[src/rtl/pipe_pkg.sv]
// Shared types and helpers for the pipeline hazard/forwarding controller.
// Scoreboard fields are sized for the widest legal configuration (REG_AW <= 8, DEPTH <= 7).
package pipe_pkg;
  localparam int WD_W        = 8;
  localparam int RDY_W       = 3;
  localparam int FWD_REGFILE = 0;

  typedef struct packed {
    logic             v;
    logic [WD_W-1:0]  wd;
    logic [RDY_W-1:0] rdy;
  } pipe_entry_t;

  function automatic int stage_w(input int depth);
    return $clog2(depth + 1);
  endfunction
endpackage

[src/rtl/pipe_hazard_match.sv]
// Youngest-match priority encoder over the scoreboard for one source operand.
// PIPE_HAZARD_FWD_EN selects the forwarding hazard rule (s < rdy) over the wait-for-WB rule (s < DEPTH).
module pipe_hazard_match
  import pipe_pkg::*;
#(
  parameter int DEPTH  = 3,
  parameter int REG_AW = 5,
  parameter int SW     = 2
) (
  input  pipe_entry_t [DEPTH-1:0] ent_i,
  input  logic [REG_AW-1:0]       r_i,
  input  logic                    used_i,
  output logic                    hit_o,
  output logic [SW-1:0]           stage_o,
  output logic                    hazard_o
);

`ifdef PIPE_HAZARD_FWD_EN
  logic [RDY_W-1:0] rdy_m;
`else
  logic unused_rdy;
`endif

  always_comb begin
    hit_o    = 1'b0;
    stage_o  = '0;
    hazard_o = 1'b0;
`ifdef PIPE_HAZARD_FWD_EN
    rdy_m    = '0;
`else
    unused_rdy = 1'b0;
`endif
    // Scan oldest to youngest so the youngest match is the one left standing.
    for (int i = DEPTH - 1; i >= 0; i--) begin
`ifndef PIPE_HAZARD_FWD_EN
      unused_rdy = unused_rdy ^ (^ent_i[i].rdy);
`endif
      if (used_i && (r_i != '0) && ent_i[i].v && (ent_i[i].wd == WD_W'(r_i))) begin
        hit_o   = 1'b1;
        stage_o = SW'(i + 1);
`ifdef PIPE_HAZARD_FWD_EN
        rdy_m   = ent_i[i].rdy;
`endif
      end
    end
`ifdef PIPE_HAZARD_FWD_EN
    hazard_o = hit_o && (int'(stage_o) < int'(rdy_m));
`else
    hazard_o = hit_o && (int'(stage_o) < DEPTH);
`endif
  end

endmodule

[src/rtl/pipe_hazard_ctrl.sv]
// Scoreboard-based hazard and forwarding controller sitting beside the ID stage.
// Define PIPE_HAZARD_FWD_EN to enable forwarding; otherwise consumers wait for WB and fwd_* stay 0.
module pipe_hazard_ctrl
  import pipe_pkg::*;
#(
  parameter int DEPTH      = 3,
  parameter int REG_AW     = 5,
  parameter int LOAD_STAGE = 2
) (
  input  logic                         clk,
  input  logic                         reset,
  input  logic                         hold,
  input  logic                         flush,
  input  logic                         id_valid,
  input  logic [REG_AW-1:0]            id_rs,
  input  logic [REG_AW-1:0]            id_rt,
  input  logic                         id_rs_used,
  input  logic                         id_rt_used,
  input  logic                         id_wr,
  input  logic [REG_AW-1:0]            id_wd,
  input  logic                         id_load,
  output logic                         stall_id,
  output logic                         bubble_ex,
  output logic [$clog2(DEPTH+1)-1:0]   fwd_rs_ex,
  output logic [$clog2(DEPTH+1)-1:0]   fwd_rt_ex,
  output logic [DEPTH-1:0]             pipe_valid
);

  localparam int SW = stage_w(DEPTH);

  pipe_entry_t [DEPTH-1:0] sb_q, sb_d;
  pipe_entry_t             issue;
  logic                    hit_rs, hit_rt, haz_rs, haz_rt;
  logic [SW-1:0]           stg_rs, stg_rt;

  pipe_hazard_match #(.DEPTH(DEPTH), .REG_AW(REG_AW), .SW(SW)) u_match_rs (
    .ent_i(sb_q), .r_i(id_rs), .used_i(id_rs_used),
    .hit_o(hit_rs), .stage_o(stg_rs), .hazard_o(haz_rs)
  );

  pipe_hazard_match #(.DEPTH(DEPTH), .REG_AW(REG_AW), .SW(SW)) u_match_rt (
    .ent_i(sb_q), .r_i(id_rt), .used_i(id_rt_used),
    .hit_o(hit_rt), .stage_o(stg_rt), .hazard_o(haz_rt)
  );

  // Flush overrides any pending stall; an empty or squashed ID slot issues a bubble.
  assign stall_id  = id_valid & ~flush & (haz_rs | haz_rt);
  assign bubble_ex = stall_id | flush | ~id_valid;

  always_comb begin
    issue = '0;
    if (!bubble_ex && id_wr && (id_wd != '0)) begin
      issue.v   = 1'b1;
      issue.wd  = WD_W'(id_wd);
      issue.rdy = id_load ? RDY_W'(LOAD_STAGE) : RDY_W'(1);
    end
    sb_d = sb_q;
    if (!hold) sb_d = {sb_q[DEPTH-2:0], issue};
  end

  always_ff @(posedge clk) begin
    if (reset) sb_q <= '0;
    else       sb_q <= sb_d;
  end

  always_comb begin
    for (int i = 0; i < DEPTH; i++) pipe_valid[i] = sb_q[i].v;
  end

`ifdef PIPE_HAZARD_FWD_EN
  logic [SW-1:0] fwd_rs_q, fwd_rs_d, fwd_rt_q, fwd_rt_d;

  // A producer one stage past WB has already been written back, so read the register file.
  function automatic logic [SW-1:0] fwd_sel(input logic hit, input logic haz,
                                            input logic [SW-1:0] s);
    if (hit && !haz && (int'(s) + 1 <= DEPTH)) return SW'(int'(s) + 1);
    return SW'(FWD_REGFILE);
  endfunction

  always_comb begin
    fwd_rs_d = fwd_rs_q;
    fwd_rt_d = fwd_rt_q;
    if (!hold) begin
      fwd_rs_d = bubble_ex ? SW'(FWD_REGFILE) : fwd_sel(hit_rs, haz_rs, stg_rs);
      fwd_rt_d = bubble_ex ? SW'(FWD_REGFILE) : fwd_sel(hit_rt, haz_rt, stg_rt);
    end
  end

  always_ff @(posedge clk) begin
    if (reset) begin
      fwd_rs_q <= '0;
      fwd_rt_q <= '0;
    end else begin
      fwd_rs_q <= fwd_rs_d;
      fwd_rt_q <= fwd_rt_d;
    end
  end

  assign fwd_rs_ex = fwd_rs_q;
  assign fwd_rt_ex = fwd_rt_q;
`else
  logic unused_fwd;
  assign unused_fwd = ^{hit_rs, hit_rt, stg_rs, stg_rt};
  assign fwd_rs_ex  = SW'(FWD_REGFILE);
  assign fwd_rt_ex  = SW'(FWD_REGFILE);
`endif

endmodule

[config.mk]
export PLATFORM = ihp-sg13g2
export DESIGN_NAME = pipe_hazard_ctrl
export DESIGN_NICKNAME = d
export VERILOG_FILES = /design/src/rtl/pipe_pkg.sv /design/src/rtl/pipe_hazard_match.sv /design/src/rtl/pipe_hazard_ctrl.sv
export SDC_FILE = /design/constraint.sdc
export NUM_CORES = 1
export LEC_CHECK = 0
export ABC_AREA = 1
export BUFFER_PORTS_ARGS = -buffer_cell sg13g2_buf_4
export CORE_AREA = 20 20 83 86
export CTS_CLUSTER_DIAMETER = 100
export DETAILED_ROUTE_END_ITERATION = 12
export DIE_AREA = 0 0 103 106
export PLACE_DENSITY = 0.72
export SYNTH_ARGS = -nofsm -noshare
export SYNTH_HDL_FRONTEND = slang
export SYNTH_SLANG_ARGS = --single-unit
[constraint.sdc]
create_clock -name clk -period 1.5 [get_ports clk]
set_input_delay 0.225 -clock clk [delete_from_list [all_inputs] [get_ports clk]]
set_output_delay 0.225 -clock clk [all_outputs]
set_load 0.1 [all_outputs]
==> metrics.csv, run 1 <==
stage,metric,value,unit
sta,max-fanout violation count,0,
synthesis,register bit total from synthesis,13,
place,dpl hpwl,3.12,mm
pwr,maximum VDD drop,0.00260,V
clocking,CTS tree,built,
synthesis,warnings from Yosys,1,
critical_path,reg2reg start,sb_q[3]$_SDFFE_PP0N_,
place,Placer Congestion,0.560,
die,die width,103,um
synthesis,"Seq/Total Area, Yosys",35.4,%
clocking,H-tree depth,1,
sta,post-layout min period,1370,ps
cells_and_area,share of cells above drive strength 1,30.2,%
sta,sum of negative setup slack,0,ps
synthesis,Unique masters post-synth,23,
sta,Final Hold Viols,0,
pwr,Total Power,0.750,mW
place,Setup WS pre-CTS,207,ps
pwr,LEAKAGE,99.9,nW
run_status,status,"complete, no violations",
synthesis,largest area contributor in the netlist,dfrbpq_1,
route,DR vias/cell,5.05,
sta,Rel. slew slack,94.2,%
clocking,CTS Buffer Depth,2,
global_route,number of global-route vias before repair,943,
clocking,"Reg clk slew, reported paths",70,ps
cells_and_area,Layout Nets,207,
synthesis,post-synth top area share,35.4,%
die,io pins,33,
global_route,initial antenna violation count,0,
route,Detailed Routing Iterations Pass 1,3,
critical_path,Worst Setup EP,bubble_ex,
die,TAP cells,0,
route,WL final,3.57,mm
critical_path,Worst EP required,1270,ps
critical_path,FF-to-FF setup slack,420,ps
die,Rows,16,
die,Core Area,3770,sq um
run,MaxCap Viol Count,0,
die,die height,106,um
clocking,post-CTS setup buffers,0,
critical_path,Setup crit start kind,register,
sta,crit share post-route,91.6,%
route,Antenna Nets Post-Route,0,
route,drt wl/cell,19.6,um
critical_path,Setup crit start,sb_q[16]$_SDFFE_PP0N_,
sta,max-slew violation count,0,
synthesis,Synth area leaders,"dfrbpq_1, nand2_1, a21oi_1",
route,via count,920,
sta,post-route setup slack,126,ps
global_route,GRT Residual Overflow,0,
sta,f_max,728,MHz
sta,Worst Tran Pin Value,144,ps
cells_and_area,# diodes,0,
clocking,worst skew pair latency,170,ps
critical_path,Crit Path Class,register to primary output,
place,Port Buffer Count,27,
global_route,pin count of the biggest net entering global routing,9,
pwr,pwr/cell area,325,nW/um^2
synthesis,Syn Inst Count,142,
hold_path,HP Class,input port to register,
critical_path,R2R Path End,sb_q[5]$_SDFFE_PP0N_,
global_route,Tot GR Track Use,4.99,%
place,Placed Cells incl. Taps,178,
sta,Final Setup Violations,0,
cells_and_area,area growth from synthesis to layout,28.1,%
cells_and_area,Post-Layout Cell Count,182,
critical_path,crit path DAT,1150,ps
synthesis,Synth Cell Area,1800,sq um
global_route,first-pass GRT wire length,5.92,mm
route,remaining routing DRC violations,0,
critical_path,R2R cell count,9,
critical_path,CP Capture Type,primary output,
critical_path,"critical path fanouts, max",7,
clocking,Clk Tree Root Cell,buf_2,
clocking,clk sinks,13,
synthesis,Synth Area per Inst,12.7,sq um
die,die area,10900,sq um
sta,clk_skew,1.09,ps
die,initial core utilization,47.7,%
sta,RSZ-0062 raised after global routing,no,
route,DRT iter0 DRCs,81,
clocking,CTS Buf Count,3,
[final cells by class]
cell class | count | area [sq um]
multi-input combinational | 103 | 985
tie | 17 | 123
sequential | 13 | 646
clock buffer | 3 | 27.2
fill | 231 | 1470
timing repair buffer | 30 | 414
inverter | 15 | 105
clock inverter | 1 | 5.44
[worst min path at each step]
stage	from	to	slack (ps)	depth (start not counted)
after global placement	sb_q[19]$_SDFFE_PP0N_	sb_q[19]$_SDFFE_PP0N_	310	2
after CTS	reset	sb_q[6]$_SDFFE_PP0N_	190	2
final	reset	sb_q[6]$_SDFFE_PP0N_	200	2
after global routing	reset	sb_q[7]$_SDFFE_PP0N_	180	2
after detailed placement	sb_q[16]$_SDFFE_PP0N_	sb_q[16]$_SDFFE_PP0N_	320	2
after floorplan	reset	pipe_valid[0]$_SDFFE_PP0N_	280	1
[cells in the mapped netlist]
cell / number
a21oi_1: 15
and2_1: 1
buf_1: 9
dfrbpq_1: 13
inv_1: 8
inv_2: 4
inv_4: 3
nand2_1: 25
nand2_2: 9
nand2b_1: 1
nand3_1: 8
nor2_1: 10
nor2_2: 1
nor2b_1: 7
nor2b_2: 1
nor3_1: 2
nor4_1: 1
nor4_2: 1
o21ai_1: 8
tiehi: 1
tielo: 1
xnor2_1: 7
xor2_1: 6
[state kept, by name (all words and copies together), names as in the netlist]
register    cells
sb_q           10
pipe_valid      3
[metal layers]
layer / routed length, um / share of wire (%) / GRT usage, % / vias up
Metal1: - / - / - / 518
Metal2: 1970 / 55 / 13.8 / 396
Metal3: 1570 / 44 / 7.14 / 6
Metal4: 34 / 0.95 / 0 / 0
Metal5: 0 / 0 / 0 / -
[stage by stage]
stage,hold slack [ps],utilization (%),instance area [sq um]
2_1_floorplan,278,-,1910
3_3_place_gp,313,59.8,2260
3_5_place_dp,325,59.8,2260
4_1_cts,189,60.7,2290
5_1_grt,180,61.1,2310
6_report,196,61.1,2310
[logic make-up (layout without fill, tap and decap cells)]
logic type                after synthesis  count (layout)  share of synthesized area (%)
AOI/OAI and AO/OA                      23              23                           11.6
xor gates and xnor gates               13              13                           10.5
buffers and inverters                  24              49                           9.48
DFF                                    13              13                           35.4
other                                   2              17                          0.806
and+or+nand+nor                        67              67                           32.3
[power breakdown]
group | internal, mW | switching [mW]
combinational | 0.0605 | 0.0896
sequential | 0.479 | 0.00859
clock | 0.0422 | 0.0696
total | 0.582 | 0.168
[cells in the final DEF, fill, tap and decap left out, types with 3 or more instances in the layout]
cell type	netlist	routed
a21oi_1	15	15
buf_1	9	3
buf_2	0	3
buf_4	0	27
dfrbpq_1	13	8
dfrbpq_2	0	5
inv_1	8	9
inv_2	4	4
inv_4	3	3
nand2_1	25	25
nand2_2	9	9
nand3_1	8	8
nor2_1	10	10
nor2b_1	7	7
o21ai_1	8	8
tiehi	1	13
tielo	1	4
xnor2_1	7	7
xor2_1	6	6
[critical path, cell delays in order, from the launching register on]
cell	delay, ps
dfrbpq_2	220
inv_2	40
nand2_1	30
nand2_1	40
nor2_1	80
nand3_1	130
nand2_2	60
nand2_2	60
nand2_2	40
nor2b_2	60
inv_1	50
buf_4	160
[what timing repair did]
| action | in CTS | in global routing |
|---|---|---|
| setup endpoints to repair | 0 | 2 |
| hold buffers | 0 | 0 |
| gates resized for setup | 0 | 6 |
Power figures use the tool's default switching activity.
==> run 2, diff against run 1 <==
- RECOVER_POWER: not set -> 50
==> metrics.csv, run 2 (same netlist as run 1, synthesis figures left out) <==
stage,metric,value,unit,change
critical_path,CP Capture Type,primary output,,unchanged
place,Placed Cells incl. Taps,178,,unchanged
clocking,"Reg clk slew, reported paths",70,ps,about the same
clocking,clk sinks,13,,unchanged
cells_and_area,most frequent cells in the layout,"nand2_1, buf_4, a21oi_1, tiehi, nor2_1",,"was buf_4, nand2_1, a21oi_1, tiehi, nor2_1"
pwr,Pint,0.580,mW,was 0.582 mW
run_status,status,"complete, no violations",,unchanged
hold_path,HP Class,input port to register,,unchanged
sta,Final Setup Violations,0,,unchanged
run,MaxCap Viol Count,0,,unchanged
global_route,pin count of the biggest net entering global routing,9,,unchanged
critical_path,most frequent CP cell,nand2_2,,unchanged
cells_and_area,area growth from synthesis to layout,27.3,%,was 28.1%
cells_and_area,Final Cell Area,2290,sq um,was 2310 sq um
clocking,CTS tree,built,,unchanged
die,io pins,33,,unchanged
route,DR vias/cell,5.08,,was 5.05
cells_and_area,Reg with most FFs,sb_q,,unchanged
cells_and_area,Post-Layout Cell Count,182,,unchanged
global_route,first-pass GRT wire length,5.92,mm,unchanged
pwr,P_sw,0.168,mW,about the same
pwr,sequential power share,65.2,%,was 65.1%
die,initial core utilization,47.7,%,unchanged
clocking,Clk Tree Root Cell,buf_2,,unchanged
pwr,maximum VDD drop,0.00257,V,was 0.00260 V
route,DRT iter0 DRCs,77,,was 81
global_route,initial antenna violation count,0,,unchanged
sta,Final Hold Viols,0,,unchanged
route,Antenna Nets Post-Route,0,,unchanged
critical_path,max incr delay on CP,220,ps,about the same
sta,RSZ-0062 raised after global routing,no,,unchanged
pwr,Switching Share,22.4,%,about the same
clocking,CTS Buffer Depth,2,,unchanged
critical_path,"critical path fanouts, max",7,,unchanged
cells_and_area,share of cells above drive strength 1,29.1,%,was 30.2%
pwr,clock network power share,15.0,%,was 14.9%
pwr,combinational power share,19.8,%,was 20.0%
sta,clk_skew,1.12,ps,was 1.09 ps
die,Rows,16,,unchanged
clocking,H-tree depth,1,,unchanged
route,via count,924,,was 920
cells_and_area,max reg flops,10,,unchanged
route,remaining routing DRC violations,0,,unchanged
clocking,worst skew pair latency,170,ps,about the same
sta,crit share post-route,91.6,%,about the same
place,Port Buffer Count,27,,unchanged
place,dpl hpwl,3.12,mm,unchanged
global_route,number of global-route vias before repair,943,,unchanged
critical_path,crit path DAT,1150,ps,about the same
die,TAP cells,0,,unchanged
route,drt wl/cell,19.6,um,about the same
global_route,Tot GR Track Use,4.99,%,unchanged
critical_path,CP Cell Sequence,inv_2 -> nand2_1 -> nand2_1 -> nor2_1 -> nand3_1 -> nand2_2 -> nand2_2 -> nand2_2 -> nor2b_2 -> inv_1 -> buf_4,,unchanged
pwr,pwr/cell area,326,nW/um^2,was 325 nW/um^2
global_route,GRT Residual Overflow,0,,unchanged
sta,sum of negative setup slack,0,ps,unchanged
critical_path,Crit Path Class,register to primary output,,unchanged
sta,f_max,728,MHz,about the same
critical_path,WP buf/inv,3,,unchanged
die,die area,10900,sq um,unchanged
critical_path,Worst EP required,1270,ps,about the same
critical_path,crit-path leading delay family,simple AND/OR/NAND/NOR gates,,unchanged
sta,max-fanout violation count,0,,unchanged
cells_and_area,Fillers,231,,unchanged
sta,Worst Tran Pin Value,419,ps,was 144 ps
die,Core Area,3770,sq um,unchanged
sta,max-slew violation count,0,,unchanged
cells_and_area,# diodes,0,,unchanged
die,die height,106,um,unchanged
die,die width,103,um,unchanged
clocking,CTS Buf Count,3,,unchanged
critical_path,slowest CP cell,dfrbpq_2,,unchanged
cells_and_area,Layout Nets,207,,unchanged
sta,post-layout min period,1370,ps,about the same
critical_path,Setup crit start kind,register,,unchanged
place,placed inst area,2260,sq um,unchanged
sta,Rel. slew slack,83.3,%,was 94.2%
place,Placer Congestion,0.560,,unchanged
route,WL final,3.57,mm,about the same
pwr,LEAKAGE,101,nW,was 99.9 nW
critical_path,FF-to-FF setup slack,420,ps,about the same
route,Detailed Routing Iterations Pass 1,3,,unchanged
[run 2: final timing paths]
path / from / end / cells past startpoint
max: sb_q[16]$_SDFFE_PP0N_ / bubble_ex / 11
max reg2reg: sb_q[3]$_SDFFE_PP0N_ / sb_q[5]$_SDFFE_PP0N_ / 9
min: reset / sb_q[6]$_SDFFE_PP0N_ / 2
min reg2reg: sb_q[16]$_SDFFE_PP0N_ / sb_q[16]$_SDFFE_PP0N_ / 2
[run 2: what timing repair did]
action | 4_1_cts | 5_1_grt
gates resized for setup | 0 | 6
setup buffers | 0 | 0
hold buffers | 0 | 0
endpoints found under the setup margin | 0 | 2
[run 2: layout make-up]
| cell class | instances | area, sq um | share of cell area [%] |
|---|---|---|---|
| clock inverters | 1 | 5.44 | 0.238 |
| tie cells | 17 | 123 | 5.38 |
| repair buffers | 30 | 399 | 17.4 |
| clock buffers | 3 | 27.2 | 1.19 |
| inverters | 15 | 105 | 4.59 |
| flip-flops and latches | 13 | 646 | 28.2 |
| multi-input cells | 103 | 985 | 43.0 |
[run 2: power groups by stage]
stage	Clock, mW	Sequential [mW]	Combinational, mW
6_report	0.112	0.488	0.148
5_1_grt	0.132	0.487	0.160
2_1_floorplan	0	0.493	0.0941
4_1_cts	0.115	0.486	0.149
3_3_place_gp	0	0.496	0.145
3_5_place_dp	0	0.496	0.149
[run 2: metrics by stage]
stage	hold slack [ps]	power [mW]	util, %	worst slack, ps
after floorplan	278	0.587	-	320
after global placement	313	0.641	59.8	287
after detailed placement	325	0.645	59.8	207
after CTS	189	0.750	60.7	46.5
after global routing	180	0.779	60.7	8.00
final	196	0.748	60.7	126
[run 2: layer usage]
metal,vias up,track usage [%],wire [um]
Metal3,6,7.14,1570
Metal5,-,0,0
Metal4,0,0,34
Metal1,518,-,-
Metal2,400,13.8,1960
==> run 3, diff against run 2 <==
- CTS_BUF_LIST: not set -> sg13g2_buf_4 sg13g2_buf_8
==> metrics.csv, run 3 (same netlist as run 1, synthesis figures left out) <==
stage,metric,value,unit,change
sta,crit share post-route,91.3,%,was 91.6%
clocking,Resized Gates After CTS,0,,unchanged
run,MaxCap Viol Count,0,,unchanged
cells_and_area,Layout Nets,207,,unchanged
critical_path,CP Capture Type,primary output,,unchanged
pwr,LEAKAGE,100,nW,was 101 nW
die,Core Area,3770,sq um,unchanged
die,TAP cells,0,,unchanged
sta,f_max,730,MHz,was 728 MHz
route,Antenna Nets Post-Route,0,,unchanged
hold_path,Worst Hold Depth,2,,unchanged
critical_path,Worst Setup EP,stall_id,,was bubble_ex
cells_and_area,most frequent cells in the layout,"buf_4, nand2_1, a21oi_1, dfrbpq_1, tiehi",,"was nand2_1, buf_4, a21oi_1, tiehi, nor2_1"
die,initial core utilization,47.7,%,unchanged
cells_and_area,fin util,61.2,%,was 60.7%
cells_and_area,# diodes,0,,unchanged
cells_and_area,max reg flops,10,,unchanged
sta,sum of negative setup slack,0,ps,unchanged
place,dpl hpwl,3.12,mm,unchanged
die,die height,106,um,unchanged
run_status,status,"complete, no violations",,unchanged
critical_path,crit path DAT,1140,ps,was 1150 ps
critical_path,FF-to-FF setup slack,420,ps,about the same
sta,RSZ-0062 raised after global routing,no,,unchanged
die,Rows,16,,unchanged
global_route,GRT Residual Overflow,0,,unchanged
route,drt wl/cell,19.7,um,was 19.6 um
clocking,CTS tree,built,,unchanged
clocking,CTS Buffer Depth,2,,unchanged
cells_and_area,Reg with most FFs,sb_q,,unchanged
global_route,initial antenna violation count,0,,unchanged
global_route,first-pass GRT wire length,5.93,mm,was 5.92 mm
clocking,H-tree depth,1,,unchanged
clocking,hold_buf cts,0,,unchanged
route,DR vias/cell,5.08,,about the same
cells_and_area,Fillers,228,,was 231
sta,Final Setup Violations,0,,unchanged
global_route,pin count of the biggest net entering global routing,9,,unchanged
pwr,maximum VDD drop,0.00259,V,was 0.00257 V
sta,max-slew violation count,0,,unchanged
sta,clk_skew,2.73,ps,was 1.12 ps
sta,post-layout min period,1370,ps,about the same
cells_and_area,share of cells above drive strength 1,26.4,%,was 29.1%
route,WL final,3.59,mm,was 3.57 mm
pwr,Switching Share,21.6,%,was 22.4%
clocking,post-CTS setup buffers,0,,unchanged
clocking,Clk Tree Root Cell,buf_4,,was buf_2
die,io pins,33,,unchanged
critical_path,Setup crit start kind,register,,unchanged
pwr,combinational power share,19.0,%,was 19.8%
global_route,number of global-route vias before repair,942,,was 943
route,Detailed Routing Iterations Pass 1,4,,was 3
place,Placer Congestion,0.560,,unchanged
critical_path,Worst EP required,1270,ps,about the same
cells_and_area,Post-Layout Cell Count,182,,unchanged
cells_and_area,FF+latch area,637,sq um,was 646 sq um
clocking,clk sinks,13,,unchanged
critical_path,Crit Path Class,register to primary output,,unchanged
cells_and_area,Multi-input gate area,985,sq um,unchanged
clocking,"Reg clk slew, reported paths",50,ps,was 70 ps
critical_path,reg2reg start,sb_q[18]$_SDFFE_PP0N_,,was sb_q[3]$_SDFFE_PP0N_
critical_path,"critical path fanouts, max",3,,was 7
critical_path,Setup crit start,sb_q[16]$_SDFFE_PP0N_,,unchanged
cells_and_area,"most common cell after layout, fill and taps aside",buf_4,,
clocking,CTS Buf Count,3,,unchanged
die,die width,103,um,unchanged
critical_path,R2R Path End,sb_q[5]$_SDFFE_PP0N_,,unchanged
sta,WHS,196,ps,about the same
place,Port Buffer Count,27,,unchanged
sta,max-fanout violation count,0,,unchanged
hold_path,HP Class,input port to register,,unchanged
pwr,P_sw,0.170,mW,was 0.168 mW
die,die area,10900,sq um,unchanged
route,remaining routing DRC violations,0,,unchanged
cells_and_area,area growth from synthesis to layout,28.2,%,was 27.3%
sta,Worst Tran Pin Value,419,ps,about the same
route,via count,925,,was 924
place,Placed Cells incl. Taps,178,,unchanged
clocking,worst skew pair latency,170,ps,about the same
pwr,clock network power share,18.8,%,was 15.0%
sta,Final Hold Viols,0,,unchanged
sta,Rel. slew slack,83.3,%,about the same
pwr,pwr/cell area,341,nW/um^2,was 326 nW/um^2
critical_path,R2R cell count,10,,was 9
global_route,Tot GR Track Use,4.99,%,unchanged
route,DRT iter0 DRCs,85,,was 77
pwr,sequential power share,62.2,%,was 65.2%
pwr,Pint,0.617,mW,was 0.580 mW
==> run 3: changes by cell type in the layout (fill, tap and decap cells not counted) <==
cell / before / now
buf_2: 3 / 0
buf_4: 25 / 27
buf_8: 0 / 1
dfrbpq_1: 8 / 13
dfrbpq_2: 5 / 0
==> run 3: layout make-up <==
type | instances | area share [%]
clock buffers | 3 | 1.89
flip-flops and latches | 13 | 27.6
multi-input cells | 103 | 42.7
inverters | 15 | 4.56
tie cells | 17 | 5.35
repair buffers | 30 | 17.7
clock inverters | 1 | 0.236
==> run 3: through the flow <==
step	area (sq um)	setup slack [ps]	power [mW]
2_1_floorplan	1910	320	0.587
3_3_place_gp	2260	287	0.641
3_5_place_dp	2260	207	0.645
4_1_cts	2310	60.5	0.790
5_1_grt	2310	6.60	0.820
6_report	2310	131	0.787
==> run 3: how the worst min path moves through the flow <==
stage / start / endpoint / slack [ps]
floorplan: reset / pipe_valid[0]$_SDFFE_PP0N_ / 280
CTS: reset / sb_q[6]$_SDFFE_PP0N_ / 200
global route: reset / sb_q[7]$_SDFFE_PP0N_ / 190
detailed placement: sb_q[16]$_SDFFE_PP0N_ / sb_q[16]$_SDFFE_PP0N_ / 320
global placement: sb_q[19]$_SDFFE_PP0N_ / sb_q[19]$_SDFFE_PP0N_ / 310
finish: reset / sb_q[6]$_SDFFE_PP0N_ / 200
==> run 3: power groups by stage <==
stage | clock network [mW] | registers [mW] | logic, mW
after floorplan | 0 | 0.493 | 0.0941
after global placement | 0 | 0.496 | 0.145
after detailed placement | 0 | 0.496 | 0.149
after CTS | 0.151 | 0.490 | 0.149
after global routing | 0.168 | 0.490 | 0.162
final | 0.148 | 0.490 | 0.150
==> run 3: critical path, cell delays in order (launching register included) <==
cell      delay [ps]
dfrbpq_1         230
inv_2             50
nand2_1           30
nand2_1           40
nor2_1            80
nand3_1          130
nand2_2           60
nand2_2           50
nand2_2           40
and2_1            90
buf_4            160
==> run 3: per-layer routing <==
| layer | vias up | global-route usage [%] | routed length [um] |
|---|---|---|---|
| Metal5 | - | 0 | 0 |
| Metal4 | 0 | 0 | 26 |
| Metal3 | 4 | 7.14 | 1590 |
| Metal2 | 401 | 13.8 | 1970 |
| Metal1 | 520 | - | - |
